==> src/rtl/mont_exp_requester.sv <==
// Initiator for a go/done Montgomery exponentiator: buffers one operand set,
// screens illegal moduli and trivial exponents, issues the job and returns Z.
module mont_exp_requester #(
    parameter int BITS    = 4,
    parameter int TIMEOUT = 1023,
    parameter int TW      = 10
) (
    input  logic            clk,
    input  logic            rst_n,
    input  logic            in_valid,
    output logic            in_ready,
    input  logic [BITS-1:0] in_x,
    input  logic [BITS-1:0] in_e,
    input  logic [BITS-1:0] in_m,
    output logic            exp_go,
    output logic [BITS-1:0] exp_x,
    output logic [BITS-1:0] exp_e,
    output logic [BITS-1:0] exp_m,
    input  logic            exp_done,
    input  logic [BITS-1:0] exp_z,
    output logic            out_valid,
    input  logic            out_ready,
    output logic [BITS-1:0] out_z,
    output logic            out_err,
    output logic            busy
);

    typedef enum logic [2:0] {
        IDLE,
        CHECK,
        WAIT,
        DRAIN,
        RESP
    } state_t;

    state_t          state_q;
    logic            go_q;
    logic [BITS-1:0] x_q;
    logic [BITS-1:0] e_q;
    logic [BITS-1:0] m_q;
    logic            valid_q;
    logic [BITS-1:0] z_q;
    logic            err_q;
    logic [TW-1:0]   cnt_q;
    logic [TW-1:0]   cnt_d;

    assign cnt_d = cnt_q + TW'(1);

    always_ff @(posedge clk) begin
        if (!rst_n) begin
            state_q <= IDLE;
            go_q    <= 1'b0;
            x_q     <= '0;
            e_q     <= '0;
            m_q     <= '0;
            valid_q <= 1'b0;
            z_q     <= '0;
            err_q   <= 1'b0;
            cnt_q   <= '0;
        end else begin
            case (state_q)
                IDLE: begin
                    if (in_valid) begin
                        x_q     <= in_x;
                        e_q     <= in_e;
                        m_q     <= in_m;
                        cnt_q   <= '0;
                        state_q <= CHECK;
                    end
                end
                CHECK: begin
                    if (!m_q[0]) begin
                        z_q     <= '0;
                        err_q   <= 1'b1;
                        valid_q <= 1'b1;
                        state_q <= RESP;
                    end else if (e_q == '0) begin
                        z_q     <= (m_q == BITS'(1)) ? '0 : BITS'(1);
                        err_q   <= 1'b0;
                        valid_q <= 1'b1;
                        state_q <= RESP;
                    end else begin
                        go_q    <= 1'b1;
                        state_q <= WAIT;
                    end
                end
                WAIT: begin
                    // A done arriving on the timeout cycle still counts as success.
                    cnt_q <= cnt_d;
                    if (exp_done) begin
                        z_q     <= exp_z;
                        err_q   <= 1'b0;
                        go_q    <= 1'b0;
                        state_q <= DRAIN;
                    end else if (cnt_d == TW'(TIMEOUT)) begin
                        z_q     <= '0;
                        err_q   <= 1'b1;
                        go_q    <= 1'b0;
                        state_q <= DRAIN;
                    end
                end
                DRAIN: begin
                    // Hold off until done falls so it cannot complete the next job.
                    if (!exp_done) begin
                        valid_q <= 1'b1;
                        state_q <= RESP;
                    end
                end
                RESP: begin
                    if (out_ready) begin
                        valid_q <= 1'b0;
                        state_q <= IDLE;
                    end
                end
                default: begin
                    go_q    <= 1'b0;
                    valid_q <= 1'b0;
                    state_q <= IDLE;
                end
            endcase
        end
    end

    assign in_ready  = (state_q == IDLE);
    assign busy      = (state_q != IDLE);
    assign exp_go    = go_q;
    assign exp_x     = x_q;
    assign exp_e     = e_q;
    assign exp_m     = m_q;
    assign out_valid = valid_q;
    assign out_z     = z_q;
    assign out_err   = err_q;

endmodule

==> config.mk <==
export PLATFORM = asap7
export DESIGN_NAME = mont_exp_requester
export DESIGN_NICKNAME = d
export VERILOG_FILES = /design/src/rtl/mont_exp_requester.sv
export SDC_FILE = /design/constraint.sdc
export NUM_CORES = 1
export LEC_CHECK = 0
export BUFFER_PORTS_ARGS = -buffer_cell BUFx2_ASAP7_75t_R
export CAP_MARGIN = 5
export CORE_UTILIZATION = 40
export CORNER = TC
export DETAILED_ROUTE_END_ITERATION = 8
export PLACE_DENSITY = 0.64
export SLEW_MARGIN = 5
export SYNTH_ARGS = -nofsm -noshare
export SYNTH_HDL_FRONTEND = slang
export SYNTH_SLANG_ARGS = --single-unit
export TNS_END_PERCENT = 30
==> constraint.sdc <==
# times in ps, capacitances in fF
create_clock -name clk -period 785 [get_ports clk]
set_clock_uncertainty 5 [all_clocks]
set_input_delay 117.75 -clock clk [delete_from_list [all_inputs] [get_ports clk]]
set_output_delay 117.75 -clock clk [all_outputs]
set_load 1 [all_outputs]
==> results of run 1 <==
[stage by stage]
step                      instances  cell area (um^2)
after floorplan                 195             24.63
after global placement          281             28.29
after detailed placement        281             28.29
after CTS                       289             29.16
after global routing            289             29.16
final                           289             29.16
[cells by family (layout without fill, tap and decap cells)]
| group | Yosys count | after routing | synth area share |
|---|---|---|---|
| AO/OA/AOI/OAI | 68 | 68 | 0.3114 |
| buffers and inverters | 44 | 82 | 0.09888 |
| flip-flops | 32 | 32 | 0.3789 |
| AND/OR/NAND/NOR | 51 | 51 | 0.2108 |
[sequential cells by signal (all words and copies together), names as in the netlist]
register and cells:
exp_x 4, exp_m 4, out_z 4, cnt_q 10, out_err 1, exp_go 1
state_q 3, out_valid 1, exp_e 4
[per-layer routing]
metal  up-vias  global-route usage  share of wire
M1         758                   -              -
M4          21             0.03787           0.12
M7           -                   0              0
M2        1003              0.1430           0.41
M6           0                   0              0
M3         111              0.1077           0.43
M5           0             0.01995          0.035
[worst register-to-register path: stages (launching register included)]
cell and delay, ps:
DFFHQNx1 83, AND3x1 78, NAND2x1 71, OA211x2 66, OA21x2 24
[power groups by stage]
stage | Clock, W | Sequential, W | Combinational (W)
after floorplan | 0 | 0.0000588 | 0.0000283
after global placement | 0 | 0.0000600 | 0.0000356
after detailed placement | 0 | 0.0000601 | 0.0000353
after CTS | 0.0000367 | 0.0000579 | 0.0000356
after global routing | 0.0000380 | 0.0000581 | 0.0000373
final | 0.0000362 | 0.0000579 | 0.0000354
[cell usage after synthesis]
master     n  area [um^2]
OAI21x1    4       0.4666
OR4x1      5       0.5103
OR3x2      1       0.1021
OR5x1      2       0.2333
AND3x1     7       0.6124
NOR2x1     5       0.4374
OA21x2    11        1.123
AO32x2     3       0.3937
OAI22x1    1       0.1458
OR3x1      7       0.6124
OA221x2    2       0.4666
AOI221x1   2       0.4082
AOI21x1    4       0.4666
OA211x2   20        2.333
BUFx2      8       0.5832
AO21x1    20        1.750
AND2x2     8       0.6998
AND4x1     3       0.3062
OR2x2      4       0.3499
NOR3x1     1       0.1604
AO32x1     1       0.1166
DFFHQNx1  32        9.331
NOR3x2     2       0.5832
AND2x4     1       0.1458
NAND2x1    5       0.4374
INVx3      1      0.07290
BUFx6f     2       0.2916
INVx1     32        1.400
BUFx3      1      0.08748
[cell type report]
cell class	instances	area share
Multi-Input combinational cell	119	0.4410
Sequential cell	32	0.3200
Clock inverter	1	0.003500
Timing Repair Buffer	41	0.1025
Inverter	33	0.05050
Tap cell	56	0.05600
Clock buffer	7	0.02650
[placed cells by master (no fill, tap or decap), types with 3 or more instances in the layout]
| master | count |
|---|---|
| AOI21x1 | 4 |
| AND4x1 | 3 |
| OR4x1 | 5 |
| AND3x1 | 7 |
| AO21x1 | 20 |
| AO32x2 | 3 |
| NOR2x1 | 5 |
| AND2x2 | 8 |
| OR2x2 | 4 |
| OAI21x1 | 4 |
| DFFHQNx1 | 32 |
| INVx1 | 32 |
| NAND2x1 | 5 |
| OA211x2 | 20 |
| OA21x2 | 11 |
| OR3x1 | 7 |
| BUFx2 | 46 |
[final timing paths]
path	from	to	slack (ps)
max	state_q[0]$_SDFFE_PN0P_	busy	405
min	out_z[0]$_SDFFE_PN0P_	out_z[0]$_SDFFE_PN0P_	57
max reg2reg	state_q[0]$_SDFFE_PN0P_	cnt_q[6]$_SDFFE_PN0P_	458
min reg2reg	out_z[0]$_SDFFE_PN0P_	out_z[0]$_SDFFE_PN0P_	57
==> metrics.md, run 1 <==
| Metric | Value |
|---|---|
| Switching pwr | `0.00003863 W` |
| Post-CTS Setup Bufs | `0` |
| Clock root buffer master | `BUFx2` |
| Transition time at the pin with the least slew margin | `115.8 ps` |
| Resized cells post-CTS | `0` |
| Core region area | `between 50 and 60 um^2` |
| Setup repair after global routing missed its margin | `no` |
| Sequential share of the synthesized area | `0.3789` |
| Total power density per cell area | `roughly 4400 nW/um^2` |
| Cts bufs inserted | `5` |
| Net count after synthesis | `216` |
| Largest delay share family, worst path | `flip-flops` |
| Number of distinct library cell variants in the gate-level netlist after synthesis | `29` |
| Area added between synthesis and finish | `18.41%` |
| Routed M2 length | `198 um` |
| Syn_area_per_cell | `0.1263 um^2` |
| Portion of total power attributed to the clock network | `0.280` |
| Hold Path Stages | `1` |
| Antenna cell count | `0` |
| Cells after Synth | `195` |
| Reported leakage power | `25.43 nW` |
| First-pass GRT wire length | `between 700 and 800 um` |
| Gate power share | `0.273` |
| I/O pin count | `between 40 and 50` |
| Half-perimeter wire length of the detailed placement result | `roughly 360 um` |
| Vertical die dimension | `9.846 um` |
| Worst path required time | `between 600 and 700 ps` |
| Wirelength, routed | `between 400 and 500 um` |
| Pre-CTS setup slack | `467.3 ps` |
| Critical path, cell by cell | `AND3x1 -> INVx1 -> BUFx2` |
| Total routing resource utilization after global routing | `0.06261` |
| Worst r2r path cells | `4` |
| Fmax achieved | `2628 MHz` |
| Std-Cell Rows | `28` |
| Drt first-iter violations | `39` |
| M4 wire length | `around 60 um` |
| Clock network latency to the later pin of the worst-skew pair | `around 53 ps` |
| Die Area | `96.94 um^2` |
| Worst hold slack | `56.61 ps` |
| Effective utilization at floorplan | `0.4189` |
| Number of remaining DRC errors | `0` |
| Post-synthesis sequential element count | `32` |
| Crit path time final | `about 380 ps` |
| Setup tns final | `0 ps` |
| Worst path max stage delay | `83 ps` |
| Final worst-path cycle share | `0.4846` |
| Switching Fraction | `0.2981` |
| P_int | `0.00009093 W` |
| Drt pass-1 iters | `4` |
| Setup violation total in the final timing report | `0` |
| DRT antenna net count | `0` |
| Stages on worst setup path | `3` |
| Worst path bufs/invs | `2` |
| Number of nets in the layout | `253` |
| Clock tree from TritonCTS | `done` |
| Number of global-route vias before repair | `1780` |
| Fill cell instance count of the final layout | `324` |
| Sum of M3 wire segment lengths after detailed routing | `210 um` |
| Status | `finished clean` |
| Maximum clock insertion buffer count | `2` |
| Nature of the critical path endpoint | `output pin` |
| Final hold violation count | `0` |
| Area occupied by multi-input gates | `12.86 um^2` |
| Routed vias | `1893` |
| Total count of max-transition violations in the final report | `0` |
| Register area | `9.331 um^2` |
| Critical Path Slowest Stage Cell | `DFFHQNx1` |
| Hold Path Class | `flop to flop` |
| Crit Path Class | `flop to output pin` |
| Number of warning messages in the yosys log | `1` |
| Hold Buf Count CTS | `0` |
| Maximum level of the CTS H-tree | `2` |
| Reg power frac | `0.447` |
| Total clock sinks | `32` |
| Largest fanout on the critical path | `15` |
| Final weighted congestion of routability-driven global placement | `0.5481` |
| Post-layout utilization of the core | `0.4960` |
| Worst EP arrival | `258 ps` |
| Largest net degree at the start of global routing | `32` |
| Critical Path Source Type | `flop` |
| Routed via count divided by cell count | `6.550` |
| Slew headroom | `0.6381` |
| Average wire per standard cell | `1.685 um` |
| Total grt overflow | `0` |
| Highest ir drop seen on vdd | `1.004 mV` |
| Max Cap Viol | `0` |
| Cell Area, Synth | `24.63 um^2` |
| Buffers on Ports | `41` |
| Clock edge transition at the registers on the reported setup and hold paths | `34 ps` |
| Share of post-route cells with drive strength above 1 | `0.4378` |
| Minimum setup slack in the final design | `404.6 ps` |
| Die width | `slightly below 10 um` |
| Final total power | `0.0001296 W` |
Power figures use the tool's default switching activity.
==> inputs of run 2 (changes only) <==
--- a/config.mk
+++ b/config.mk
@@ -10,7 +10,7 @@
 export CORE_UTILIZATION = 40
 export CORNER = TC
 export DETAILED_ROUTE_END_ITERATION = 8
-export PLACE_DENSITY = 0.64
+export PLACE_DENSITY = 0.66
 export SLEW_MARGIN = 5
 export SYNTH_ARGS = -nofsm -noshare
 export SYNTH_HDL_FRONTEND = slang
==> constraint.sdc (replaced) <==
# times in ps, capacitances in fF
create_clock -name clk -period 325 [get_ports clk]
set_clock_uncertainty 5 [all_clocks]
set_input_delay 48.75 -clock clk [delete_from_list [all_inputs] [get_ports clk]]
set_output_delay 48.75 -clock clk [all_outputs]
set_load 1 [all_outputs]
==> run 2 against run 1 <==
Hold slack worse by 47 ps. Global-route usage shrank 0.063 points. Sequential power rose by 140%. First-iteration DRC count is 21% lower. Highest routed layer unchanged. Critical path type unchanged. Utilization is essentially flat. Total power up 130%. Via count up 0.53%. Non-clock buffer count up 2. Die area stayed put. Largest cell class unchanged. Sequential share of layout area hardly changed. Critical endpoint unchanged.
==> metrics.md, run 2 (synthesis results as in run 1) <==
| Metric | Value |
|---|---|
| First-pass GRT wire length | `796 um` |
| Total routing resource utilization after global routing | `0.06199` |
| Crit path time final | `298.7 ps` |
| Nature of the critical path endpoint | `output pin` |
| Cts bufs inserted | `5` |
| Max Cap Viol | `0` |
| Total grt overflow | `0` |
| DRT antenna net count | `0` |
| Switching pwr | `0.00009010 W` |
| Hold Path Class | `input port to flop` |
| Number of remaining DRC errors | `0` |
| Area occupied by multi-input gates | `12.86 um^2` |
| P_int | `about 0.00021 W` |
| Effective utilization at floorplan | `0.4189` |
| Largest net degree at the start of global routing | `32` |
| Clock edge transition at the registers on the reported setup and hold paths | `33 ps` |
| Clock root buffer master | `BUFx2` |
| Routed via count divided by cell count | `between 6 and 7` |
| Number of nets in the layout | `~260` |
| Routed vias | `1903` |
| Clock network latency to the later pin of the worst-skew pair | `51 ps` |
| Setup violation total in the final timing report | `0` |
| Maximum level of the CTS H-tree | `2` |
| Reg power frac | `0.465` |
| Worst EP arrival | `~240 ps` |
| Core region area | `58.79 um^2` |
| Critical Path Source Type | `flop` |
| Wirelength, routed | `~480 um` |
| Final weighted congestion of routability-driven global placement | `between 0.5 and 0.6` |
| Setup tns final | `0 ps` |
| Final hold violation count | `0` |
| Highest ir drop seen on vdd | `2.319 mV` |
| Portion of total power attributed to the clock network | `0.244` |
| Drt pass-1 iters | `4` |
| Area added between synthesis and finish | `18.47%` |
| Total count of max-transition violations in the final report | `0` |
| Switching Fraction | `0.2992` |
| Post-CTS Setup Bufs | `0` |
| Final worst-path cycle share | `0.9191` |
| Max reg flops | `10` |
| Total clock sinks | `32` |
| Final total power | `0.0003011 W` |
| Die Area | `approximately 97 um^2` |
| Clock tree from TritonCTS | `done` |
| Std-Cell Rows | `28` |
| Antenna cell count | `0` |
| Status | `finished clean` |
| Die width | `just under 10 um` |
| Share of post-route cells with drive strength above 1 | `0.4426` |
| I/O pin count | `between 40 and 50` |
| Vertical die dimension | `around 9.8 um` |
| Slew headroom | `0.6998` |
| Maximum clock insertion buffer count | `2` |
| Fill cell instance count of the final layout | `323` |
| Buffers on Ports | `41` |
| Register area | `9.331 um^2` |
| Worst path required time | `around 270 ps` |
| Post-layout utilization of the core | `0.4963` |
| Half-perimeter wire length of the detailed placement result | `351.7 um` |
| Hold Buf Count CTS | `0` |
| Transition time at the pin with the least slew margin | `~96 ps` |
| Total power density per cell area | `10320 nW/um^2` |
| Crit Path Class | `flop to output pin` |
| Register with the most flip-flops | `cnt_q` |
| Number of global-route vias before repair | `1800` |
| Setup repair after global routing missed its margin | `no` |
| Average wire per standard cell | `1.646 um` |
| Most frequent cells in the layout | `BUFx2 (47), INVx1 (32), DFFHQNx1 (32)` |
| Gate power share | `0.291` |
| Reported leakage power | `around 25 nW` |
| Drt first-iter violations | `31` |
| Fmax achieved | `3348 MHz` |
| Largest fanout on the critical path | `14` |
| Most common cell after layout, fill and taps aside | `BUFx2` |
| Resized cells post-CTS | `0` |
run 2: cell count changes in the layout (fill, tap and decap cells not counted), sizes merged:
cell / change
BUF: +2
run 2: path summary, 6_finish.rpt:
path	start	endpoint	slack, ps	depth (start not counted)
max	state_q[0]$_SDFFE_PN0P_	busy	26	4
min	exp_z[2]	out_z[2]$_SDFFE_PN0P_	10	2
max reg2reg	cnt_q[3]$_SDFFE_PN0P_	out_z[1]$_SDFFE_PN0P_	48	5
min reg2reg	out_valid$_SDFFE_PN0P_	out_valid$_SDFFE_PN0P_	56	1
run 2: layer usage:
metal	vias up	track usage	wire, um
M2	1005	0.1393	194
M5	0	0.01431	10
M1	761	-	-
M4	18	0.04245	63
M3	119	0.1090	211
M7	-	0	0
M6	0	0	0
run 2: power by group through the flow:
stage / combinational (W) / clock [W] / sequential, W
floorplan: 0.0000684 / 0 / 0.000142
global placement: 0.0000879 / 0 / 0.000145
detailed placement: 0.0000878 / 0 / 0.000145
CTS: 0.0000882 / 0.0000743 / 0.000140
global route: 0.0000920 / 0.0000779 / 0.000141
finish: 0.0000877 / 0.0000734 / 0.000140
run 2: metrics by stage:
| stage | setup WS (ps) | hold WS [ps] | instances | instance area (um^2) |
|---|---|---|---|---|
| after floorplan | 68.19 | 53.98 | 195 | 24.63 |
| after global placement | 51.52 | 56.68 | 283 | 28.46 |
| after detailed placement | 50.55 | 55.80 | 283 | 28.46 |
| after CTS | 28.11 | 9.193 | 291 | 29.17 |
| after global routing | 19.83 | 6.747 | 291 | 29.17 |
| final | 26.30 | 10.10 | 291 | 29.17 |
run 2: cell type report:
| class | instances | share of cell area |
|---|---|---|
| clock buffers | 7 | 0.02199 |
| flip-flops and latches | 32 | 0.3198 |
| repair buffers | 43 | 0.1084 |
| multi-input cells | 119 | 0.4408 |
| well taps | 56 | 0.05597 |
| clock inverters | 1 | 0.002499 |
| inverters | 33 | 0.05047 |
run 2: critical path, stage by stage, from the launching register on:
cell and delay, ps:
DFFHQNx1 83, AND3x1 41, BUFx3 33, INVx1 12, BUFx2 21
==> inputs of run 3 (changes only) <==
--- a/config.mk
+++ b/config.mk
@@ -7,10 +7,11 @@
 export LEC_CHECK = 0
 export BUFFER_PORTS_ARGS = -buffer_cell BUFx2_ASAP7_75t_R
 export CAP_MARGIN = 5
-export CORE_UTILIZATION = 40
+export CORE_UTILIZATION = 45
 export CORNER = TC
 export DETAILED_ROUTE_END_ITERATION = 8
-export PLACE_DENSITY = 0.66
+export HOLD_SLACK_MARGIN = 3.0
+export PLACE_DENSITY = 0.73
 export SLEW_MARGIN = 5
 export SYNTH_ARGS = -nofsm -noshare
 export SYNTH_HDL_FRONTEND = slang
==> run 3 against run 2 <==
Utilization is 4.7 points higher. Sequential cell count unchanged. Final area down 0.35%. Register-to-register slack got worse by 2 ps. Combinational power hardly changed. Clock power shrank 4.8%. Sequential share of layout area increased by 0.11 points. Critical path depth did not move. Total power fell by 1.3%. Via count decreased by 1.4%. Global-route usage is 0.57 points higher. Sequential power barely moved. Highest routed layer unchanged.
==> metrics.md, run 3 (synthesis results as in run 1) <==
| Metric | Value |
|---|---|
| Slew headroom | `0.6982` |
| Routed vias | `1877` |
| CP Launch Point | `state_q[0]$_SDFFE_PN0P_` |
| Clock network latency to the later pin of the worst-skew pair | `52 ps` |
| Clock tree from TritonCTS | `done` |
| Half-perimeter wire length of the detailed placement result | `337.7 um` |
| Highest ir drop seen on vdd | `2.019 mV` |
| Maximum clock insertion buffer count | `2` |
| Number of global-route vias before repair | `1733` |
| Total count of max-transition violations in the final report | `0` |
| Routed via count divided by cell count | `about 6.5` |
| Antenna cell count | `0` |
| Cell area after layout | `29.07 um^2` |
| Wirelength, routed | `464 um` |
| Fmax achieved | `about 3400 MHz` |
| I/O pin count | `42` |
| Setup tns final | `0 ps` |
| Hold path start | `exp_z[2]` |
| First-pass GRT wire length | `~760 um` |
| Worst r2r path cells | `5` |
| Largest fanout on the critical path | `14` |
| Hold Buf Count CTS | `0` |
| Cts bufs inserted | `5` |
| Clock edge transition at the registers on the reported setup and hold paths | `33 ps` |
| Most common cell after layout, fill and taps aside | `BUFx2` |
| Largest net degree at the start of global routing | `32` |
| Hold Path Stages | `2` |
| Drt pass-1 iters | `2` |
| Buffers on Ports | `41` |
| Total routing resource utilization after global routing | `0.06765` |
| Nature of the critical path endpoint | `output pin` |
| Hold Path Class | `input port to flop` |
| Die width | `roughly 9.4 um` |
| Total clock sinks | `32` |
| Worst r2r src | `cnt_q[3]$_SDFFE_PN0P_` |
| Setup repair after global routing missed its margin | `no` |
| Final total power | `0.0002973 W` |
| Final worst-path cycle share | `0.9130` |
| Worst reg-to-reg setup slack | `46 ps` |
| Critical Path Source Type | `flop` |
| Final hold violation count | `0` |
| Vertical die dimension | `approximately 9.4 um` |
| Share of post-route cells with drive strength above 1 | `0.4426` |
| Resized cells post-CTS | `0` |
| Std-Cell Rows | `27` |
| Worst-case hold path end point | `out_z[2]$_SDFFE_PN0P_` |
| Area added between synthesis and finish | `18.06%` |
| Max Cap Viol | `0` |
| Setup violation total in the final timing report | `0` |
| Most frequent cells in the layout | `BUFx2 (46), INVx1 (32), DFFHQNx1 (32)` |
| Dpl cells | `281` |
| Pre-CTS setup slack | `48.84 ps` |
| Register with the most flip-flops | `cnt_q` |
| Die Area | `88.30 um^2` |
| Transition time at the pin with the least slew margin | `96.59 ps` |
| Core region area | `53.54 um^2` |
| Total power density per cell area | `10230 nW/um^2` |
| Reg-to-Reg End | `out_z[1]$_SDFFE_PN0P_` |
| Area after detailed placement | `between 20 and 30 um^2` |
| Number of nets in the layout | `255` |
| Crit Path Class | `flop to output pin` |
| Post-CTS Setup Bufs | `0` |
| Effective utilization at floorplan | `0.4600` |
| Reported leakage power | `25.27 nW` |
| Total grt overflow | `0` |
| Minimum setup slack in the final design | `between 20 and 30 ps` |
| Worst path required time | `271 ps` |
| Maximum level of the CTS H-tree | `2` |
| Average wire per standard cell | `1.606 um` |
| Final weighted congestion of routability-driven global placement | `around 0.53` |
| Status | `finished clean` |
| Number of remaining DRC errors | `0` |
| Drt first-iter violations | `42` |
| Clock root buffer master | `BUFx2` |
| Max reg flops | `10` |
| DRT antenna net count | `0` |
| Crit path time final | `296.7 ps` |
| Filler-free cell count of the finished design | `289` |
| Worst EP arrival | `243 ps` |
run 3: cell types whose count changed in the layout (fill, tap and decap cells not counted):
cell	before	now
BUFx10	1	0
BUFx2	47	46
BUFx4f	0	2
run 3: how the worst max path moves through the flow:
| stage | end | slack (ps) |
|---|---|---|
| finish | busy | 28 |
| global route | busy | 20 |
| CTS | busy | 29 |
| detailed placement | out_z[3]$_SDFFE_PN0P_ | 49 |
| global placement | out_z[1]$_SDFFE_PN0P_ | 52 |
| floorplan | out_z[1]$_SDFFE_PN0P_ | 68 |
run 3: metal layers:
| metal | up-vias | share of wire | global-route usage | routed length (um) |
|---|---|---|---|---|
| M6 | 0 | 0 | 0 | 0 |
| M2 | 1000 | 0.41 | 0.1447 | 192 |
| M1 | 761 | - | - | - |
| M5 | 0 | 0.039 | 0.02775 | 18 |
| M7 | - | 0 | 0 | 0 |
| M3 | 95 | 0.44 | 0.1201 | 202 |
| M4 | 21 | 0.11 | 0.04099 | 51 |
run 3: power breakdown:
| group | internal [W] | total (W) | switching, W |
|---|---|---|---|
| registers | 0.000132 | 0.000140 | 0.00000749 |
| logic | 0.0000460 | 0.0000877 | 0.0000417 |
| clock network | 0.0000281 | 0.0000699 | 0.0000418 |
| total | 0.000206 | 0.000297 | 0.0000910 |
run 3: cell type report:
cell class / instances / area [um^2]
clock buffers: 7 / 0.5978
clock inverters: 1 / 0.07290
fillers: 299 / 24.47
inverters: 33 / 1.473
multi-input cells: 119 / 12.86
flip-flops and latches: 32 / 9.331
well taps: 54 / 1.575
repair buffers: 43 / 3.164
run 3: critical path: stages, from the launching register on:
cell and delay, ps:
DFFHQNx1 81, AND3x1 42, BUFx3 34, INVx1 12, BUFx2 21
run 3: per-stage QoR:
step	util	hold WS [ps]
final	0.5430	9.586
after global routing	0.5430	5.702
after CTS	0.5430	8.766
after detailed placement	0.5305	56.27
after global placement	0.5305	56.75
after floorplan	-	53.98
